==> config.mk <==
export PLATFORM = ihp-sg13g2
export DESIGN_NAME = uart_tx_arbiter_flat
export DESIGN_NICKNAME = d
export VERILOG_FILES = /design/src/rtl/uart_arb_pkg.sv /design/src/rtl/uart_tx_arbiter_if.sv /design/src/rtl/arb_timeout_cnt.sv /design/src/rtl/uart_tx_arbiter.sv /design/src/flat_wrapper.sv
export SDC_FILE = /design/constraint.sdc
export NUM_CORES = 1
export LEC_CHECK = 0
export BUFFER_PORTS_ARGS = -buffer_cell sg13g2_buf_2
export CORE_MARGIN = 20
export CORE_UTILIZATION = 48
export CTS_BUF_LIST = sg13g2_buf_8 sg13g2_buf_16
export DETAILED_ROUTE_END_ITERATION = 10
export GPL_TIMING_DRIVEN = 0
export PLACE_DENSITY = 0.72
export SYNTH_ARGS = -nofsm -noshare
export SYNTH_HDL_FRONTEND = slang
export SYNTH_SLANG_ARGS = --single-unit
==> constraint.sdc <==
create_clock -name clk -period 3.2 [get_ports clk]
set_input_delay 0.64 -clock clk [delete_from_list [all_inputs] [get_ports clk]]
set_output_delay 0.64 -clock clk [all_outputs]
set_load 0.02 [all_outputs]
==> src/rtl/uart_arb_pkg.sv <==
// Shared types and constants for the UART transmit arbiter.
// Latency: n/a (declarations only).
// Backpressure: n/a.
package uart_arb_pkg;

  typedef enum logic [1:0] {
    IDLE    = 2'd0,
    START   = 2'd1,
    WAIT_TX = 2'd2,
    DONE    = 2'd3
  } arb_state_t;

  // Requester indices into req/gnt/done
  localparam int REQ_CPU    = 0;
  localparam int REQ_SENSOR = 1;

  // Default watchdog window and matching counter width (2^21 > 2_000_000)
  localparam int DEF_TIMEOUT_CYC = 2000000;
  localparam int DEF_CNT_W       = 21;

endpackage

==> src/rtl/uart_tx_arbiter_if.sv <==
// Requester/transmitter-side signal bundle for the UART transmit arbiter.
// Latency: n/a (wires only).
// Backpressure: req is a level held until done; tx_rdy marks frame completion.
// Ports: req/data0/data1/tx_rdy/clr_err into the arbiter;
//        tx_start/tx_data/gnt/done/busy/timeout_err out of the arbiter.
interface uart_tx_arbiter_if #(
  parameter int DATA_W = 8
);
  logic [1:0]        req;
  logic [DATA_W-1:0] data0;
  logic [DATA_W-1:0] data1;
  logic              tx_rdy;
  logic              clr_err;
  logic              tx_start;
  logic [DATA_W-1:0] tx_data;
  logic [1:0]        gnt;
  logic [1:0]        done;
  logic              busy;
  logic              timeout_err;

  // Driving side: requesters plus the transmitter's completion pulse
  modport master (
    output req, data0, data1, tx_rdy, clr_err,
    input  tx_start, tx_data, gnt, done, busy, timeout_err
  );

  // Arbiter side
  modport slave (
    input  req, data0, data1, tx_rdy, clr_err,
    output tx_start, tx_data, gnt, done, busy, timeout_err
  );
endinterface

==> src/rtl/arb_timeout_cnt.sv <==
// Watchdog counter: tc is high while the count equals TIMEOUT_CYC-1.
// Latency: clr/en take effect on the next clock; tc is decoded from the register.
// Backpressure: none; en simply holds the count when low.
// Ports: clk, rst (async active-low), clr (sync clear, wins over en), en, tc.
module arb_timeout_cnt #(
  parameter int CNT_W       = 21,
  parameter int TIMEOUT_CYC = 2000000
) (
  input  logic clk,
  input  logic rst,
  input  logic clr,
  input  logic en,
  output logic tc
);

  localparam logic [CNT_W-1:0] TERM = CNT_W'(TIMEOUT_CYC - 1);

  logic [CNT_W-1:0] cnt;

  always_ff @(posedge clk or negedge rst) begin
    if (!rst) begin
      cnt <= '0;
    end else if (clr) begin
      cnt <= '0;
    end else if (en) begin
      cnt <= cnt + 1'b1;
    end
  end

  assign tc = (cnt == TERM);

endmodule

==> src/rtl/uart_tx_arbiter.sv <==
// Round-robin share of one UART transmitter between the CPU send path and the sensor report path.
// Latency: req in IDLE -> gnt/tx_start next cycle; tx_rdy -> done next cycle, IDLE the cycle after.
// Backpressure: requesters hold req and data until done; a missing tx_rdy is aborted by the watchdog.
// Ports: clk, rst (async active-low), bus (slave side of uart_tx_arbiter_if).
module uart_tx_arbiter
  import uart_arb_pkg::*;
#(
  parameter int DATA_W      = 8,
  parameter int TIMEOUT_CYC = DEF_TIMEOUT_CYC,
  parameter int CNT_W       = DEF_CNT_W
) (
  input  logic               clk,
  input  logic               rst,
  uart_tx_arbiter_if.slave   bus
);

  arb_state_t        state, state_nxt;
  logic              last;        // last-served requester index
  logic              win;         // winner index when leaving IDLE
  logic              load;        // capture grant/data/pointer
  logic              cnt_clr, cnt_en, tc;
  logic              err_set;
  logic              tx_start_c, busy_c;
  logic [1:0]        gnt_q;
  logic [DATA_W-1:0] tx_data_q;
  logic              timeout_err_q;

  // Contention goes to whichever requester was not served last
  assign win = (bus.req == 2'b11) ? ~last : bus.req[REQ_SENSOR];

  always_ff @(posedge clk or negedge rst) begin
    if (!rst) begin
      state <= IDLE;
    end else begin
      state <= state_nxt;
    end
  end

  always_comb begin
    state_nxt  = state;
    tx_start_c = 1'b0;
    busy_c     = 1'b1;
    load       = 1'b0;
    cnt_clr    = 1'b0;
    cnt_en     = 1'b0;
    err_set    = 1'b0;
    case (state)
      IDLE: begin
        busy_c = 1'b0;
        if (|bus.req) begin
          load      = 1'b1;
          state_nxt = START;
        end
      end
      START: begin
        tx_start_c = 1'b1;
        cnt_clr    = 1'b1;
        state_nxt  = WAIT_TX;
      end
      WAIT_TX: begin
        cnt_en = 1'b1;
        // tx_rdy takes priority over a simultaneous terminal count
        if (bus.tx_rdy) begin
          state_nxt = DONE;
        end else if (tc) begin
          err_set   = 1'b1;
          state_nxt = DONE;
        end
      end
      DONE: begin
        state_nxt = IDLE;
      end
      default: begin
        state_nxt = IDLE;
      end
    endcase
  end

  always_ff @(posedge clk or negedge rst) begin
    if (!rst) begin
      gnt_q     <= 2'b00;
      tx_data_q <= '0;
      last      <= 1'b1;
    end else if (load) begin
      gnt_q[REQ_CPU]    <= ~win;
      gnt_q[REQ_SENSOR] <= win;
      tx_data_q         <= win ? bus.data1 : bus.data0;
      last              <= win;
    end else if (state == DONE) begin
      gnt_q <= 2'b00;
    end
  end

  // Sticky abort flag; a new abort beats a same-cycle clear
  always_ff @(posedge clk or negedge rst) begin
    if (!rst) begin
      timeout_err_q <= 1'b0;
    end else if (err_set) begin
      timeout_err_q <= 1'b1;
    end else if (bus.clr_err) begin
      timeout_err_q <= 1'b0;
    end
  end

  arb_timeout_cnt #(
    .CNT_W       (CNT_W),
    .TIMEOUT_CYC (TIMEOUT_CYC)
  ) u_timeout_cnt (
    .clk (clk),
    .rst (rst),
    .clr (cnt_clr),
    .en  (cnt_en),
    .tc  (tc)
  );

  // All outputs decode from registers only
  assign bus.tx_start    = tx_start_c;
  assign bus.busy        = busy_c;
  assign bus.tx_data     = tx_data_q;
  assign bus.gnt         = gnt_q;
  assign bus.done        = (state == DONE) ? gnt_q : 2'b00;
  assign bus.timeout_err = timeout_err_q;

endmodule

==> src/flat_wrapper.sv <==
// flat-port wrapper written by rule: the top's interface ports become plain ports
module uart_tx_arbiter_flat import uart_arb_pkg::*;
#(
  parameter int DATA_W      = 8,
  parameter int TIMEOUT_CYC = DEF_TIMEOUT_CYC,
  parameter int CNT_W       = DEF_CNT_W
)
  (clk, rst, bus_req, bus_data0, bus_data1, bus_tx_rdy, bus_clr_err, bus_tx_start, bus_tx_data, bus_gnt, bus_done, bus_busy, bus_timeout_err);
  uart_tx_arbiter_if #(.DATA_W(DATA_W)) bus_i ();
  input  logic clk;
  input  logic rst;
  input wire logic [$bits(bus_i.req)-1:0] bus_req;
  input wire logic [$bits(bus_i.data0)-1:0] bus_data0;
  input wire logic [$bits(bus_i.data1)-1:0] bus_data1;
  input wire logic [$bits(bus_i.tx_rdy)-1:0] bus_tx_rdy;
  input wire logic [$bits(bus_i.clr_err)-1:0] bus_clr_err;
  output wire logic [$bits(bus_i.tx_start)-1:0] bus_tx_start;
  output wire logic [$bits(bus_i.tx_data)-1:0] bus_tx_data;
  output wire logic [$bits(bus_i.gnt)-1:0] bus_gnt;
  output wire logic [$bits(bus_i.done)-1:0] bus_done;
  output wire logic [$bits(bus_i.busy)-1:0] bus_busy;
  output wire logic [$bits(bus_i.timeout_err)-1:0] bus_timeout_err;
  assign bus_i.req = bus_req;
  assign bus_i.data0 = bus_data0;
  assign bus_i.data1 = bus_data1;
  assign bus_i.tx_rdy = bus_tx_rdy;
  assign bus_i.clr_err = bus_clr_err;
  assign bus_tx_start = bus_i.tx_start;
  assign bus_tx_data = bus_i.tx_data;
  assign bus_gnt = bus_i.gnt;
  assign bus_done = bus_i.done;
  assign bus_busy = bus_i.busy;
  assign bus_timeout_err = bus_i.timeout_err;
  uart_tx_arbiter #(.DATA_W(DATA_W), .TIMEOUT_CYC(TIMEOUT_CYC), .CNT_W(CNT_W)) u_core (.clk(clk), .rst(rst), .bus(bus_i));
endmodule
==> summary.md <==
| Metric | Value |
|---|---|
| Category of the worst setup path launch point | `flip-flop` |
| DR pass1 iterations | `4` |
| Most common cell after layout, fill and taps aside | `buf_2` |
| Sw power | `0.000382 W` |
| Clock latency on the worst-skew pair | `0.17 ns` |
| DP Wirelength | `4670 um` |
| Outcome | `completed` |
| Vias per inst | `5.81` |
| GRT Total Usage | `5.57%` |
| Peak supply drop | `1820 uV` |
| Sw Ratio | `26.3%` |
| # nets final | `281` |
| DRC | `0` |
| Pre-CTS WS | `1.59 ns` |
| Synth Instances | `198` |
| Max-fanout violation count | `0` |
| Seq/Total Area, Yosys | `52.4%` |
| Fin crit share | `55.5%` |
| Setup-failing EPs final | `0` |
| Crit path max-delay cell type | `nand2b_1` |
| Lkg Pwr | `183 nW` |
| #FFs+latches synth | `35` |
| Post-route antenna net violation count | `0` |
| Wire length on Metal4 | `152 um` |
| Fin crit period | `1.78 ns` |
| Buf/Inv on CP | `5` |
| Total Power | `0.00145 W` |
| Area growth syn-to-layout | `20.4%` |
| Synth Net Count | `220` |
| DIE WIDTH | `123 um` |
| Comb pwr share | `24.7%` |
| Clk pwr share | `23.0%` |
| Worst hold slack | `0.283 ns` |
| Kind of critical path | `reg2out` |
| I/O Buffers | `36` |
| Internal power | `0.00107 W` |
| Worst Path Max Fanout | `8` |
| Worst path setup slack after routing | `1.42 ns` |
| Worst hold start | `u_core.bus.tx_data[0]` |
| Number of global-route vias before repair | `1554` |
| RSZ-0062 raised after global routing | `false` |
| Commonest non-fill, non-tap cells in the layout | `36 x buf_2, 35 x dfrbpq_1, 28 x nand2_1, 21 x buf_1, 17 x inv_1` |
| Area of the core | `6520 um2` |
| Actual slew at the worst max-slew pin | `0.331 ns` |
| Flop pwr share | `52.3%` |
| Worst Path Arrival | `1.14 ns` |
| Row count | `21` |
| Clock Sinks | `35` |
| Effective utilization at floorplan | `50.3%` |
| Wire length on Metal2 | `3370 um` |
| GR Overflow Total | `0` |
| Gpl congestion | `0.514` |
| Worst-path cell chain | `buf_1, buf_1, nand2b_1, inv_1, buf_1, buf_2` |
| Clk buf depth | `2` |
| Family with the most delay on the worst path | `buffers and inverters` |
| Worst Clk Skew | `0.00218 ns` |
| Total CTS buffers | `9` |
| Post-CTS Setup Bufs | `0` |
| Yosys Warn Count | `1` |
| # fillers | `352` |
| CTS tree | `built` |
| CTS root buf | `buf_8` |
| DR WL/cell | `22.8 um` |
| Fmax | `0.563 GHz` |
| Yosys cell types | `28` |
| Final Hold Vio Count | `0` |
| Htree depth | `3` |
| DR vias | `1523` |
| Cell area after synthesis | `3270 um2` |
| CP endpoint kind | `output pin` |
| Post-CTS Resized | `0` |
| Top-level I/O count | `37` |
| Relative slew slack | `86.8%` |
| Max stage delay on crit path | `0.22 ns` |
| Tap Cells | `0` |
| Drt initial violations | `53` |
| Mean Syn Cell Area | `16.5 um2` |
| Worst Setup SP | `u_core.state[0]` |
| Worst R2R Start | `u_core.u_timeout_cnt.cnt[2]` |
| Share of cells above drive strength 1 | `18.7%` |
| Hold buffer count at CTS | `0` |
| Die area | `15000 um2` |
| Initial antenna violation count | `0` |
| DR WL Metal3 | `2460 um` |
| Final Max Tran Viols | `0` |
| Detailed Route WL | `5990 um` |
| CP dominant cell by count | `buf_1` |
| PwrDens | `368 nW/um2` |
| Post-synth top flop | `dfrbpq_1` |
| Worst hold-check path type | `reg2reg` |
| CP required | `2.56 ns` |
| Fin Setup TNS | `0 ns` |
| Antenna Cells | `0` |
| Pin count of the biggest net entering global routing | `9` |
| Die Y | `123 um` |
| Clock transition at path regs | `0.03 ns` |
| Max_cap viols | `0` |
| First-pass GRT wire length | `9250 um` |
## synthesized netlist by cell type (all sizes together), types with 2 or more instances
master  count  area [um2]
dfrbpq     35        1710
nand2      28         203
nor2       16         116
inv        12        65.3
o21ai      11        99.8
a22oi      10         108
mux2       10         181
nand3      10        90.7
a21oi       8        72.6
buf         8        74.4
nand2b      8        72.6
nor3        7        63.5
and2        6        54.4
nand4       5        54.4
nor2b       5        45.4
a21o        4        50.8
and3        4        50.8
nor4        3        43.5
and4        2        30.8
## final timing paths
| kind | endpoint | cells past startpoint | slack (ns) |
|---|---|---|---|
| max | bus_tx_start | 6 | 1.42 |
| min | u_core.bus.tx_data[0] | 2 | 0.28 |
| max reg2reg | u_core.u_timeout_cnt.cnt[18] | 6 | 1.69 |
| min reg2reg | u_core.bus.tx_data[0] | 2 | 0.28 |
| max in group asynchronous | u_core.bus.tx_data[1] | 4 | 1.88 |
| min in group asynchronous | u_core.u_timeout_cnt.cnt[9] | 2 | 0.76 |
## sequential cells by signal, summed over array words and instances (netlist names)
| register | cells |
|---|---|
| u_core.state | 2 |
| u_core.last | 1 |
| u_core.bus.tx_data | 8 |
| u_core.bus.gnt | 2 |
| u_core.bus.timeout_err | 1 |
| u_core.u_timeout_cnt.cnt | 21 |
## metal layers
layer   part of all wire [%]  track usage, %
Metal2                    56            14.0
Metal3                    41            8.87
Metal4                   2.5          0.0927
Metal5                     0               0
## logic make-up (layout without fill, tap and decap cells)
kind of cell	Yosys count	in the layout	synth area share (%)
compound gates	34	34	10.6
xor+xnor	2	2	0.887
buf+inv	20	84	4.27
flops	35	35	52.4
mux	10	10	5.54
simple gates	97	97	26.4
## worst min-delay path: cells and delay by family, from the launching register on
kind          cells  cell delay, ns
simple gates      2            0.07
flops             1            0.17
## power by group through the flow
stage / combinational (W) / clock, W / sequential [W]
2_1_floorplan: 0.000189 / 0 / 0.000788
3_3_place_gp: 0.000338 / 0 / 0.000762
3_5_place_dp: 0.000362 / 0 / 0.000764
4_1_cts: 0.000363 / 0.000338 / 0.000761
5_1_grt: 0.000397 / 0.000355 / 0.000768
6_report: 0.000358 / 0.000334 / 0.000760
## through the flow
step	area [um2]	cells	util (%)
after CTS	3940	262	60.5
final	3940	262	60.5
after floorplan	3270	198	-
after global placement	3600	234	55.3
after detailed placement	3700	248	56.8
after global routing	3940	262	60.5
## layout make-up
type	instances	area, um2	share of cell area [%]
Clock buffer	9	212	5.38
Multi-Input combinational cell	143	1420	36.0
Sequential cell	35	1710	43.5
Clock inverter	5	27.2	0.690
Buffer	8	74.4	1.89
Inverter	12	65.3	1.66
Timing Repair Buffer	50	428	10.9
Power figures use the tool's default switching activity.
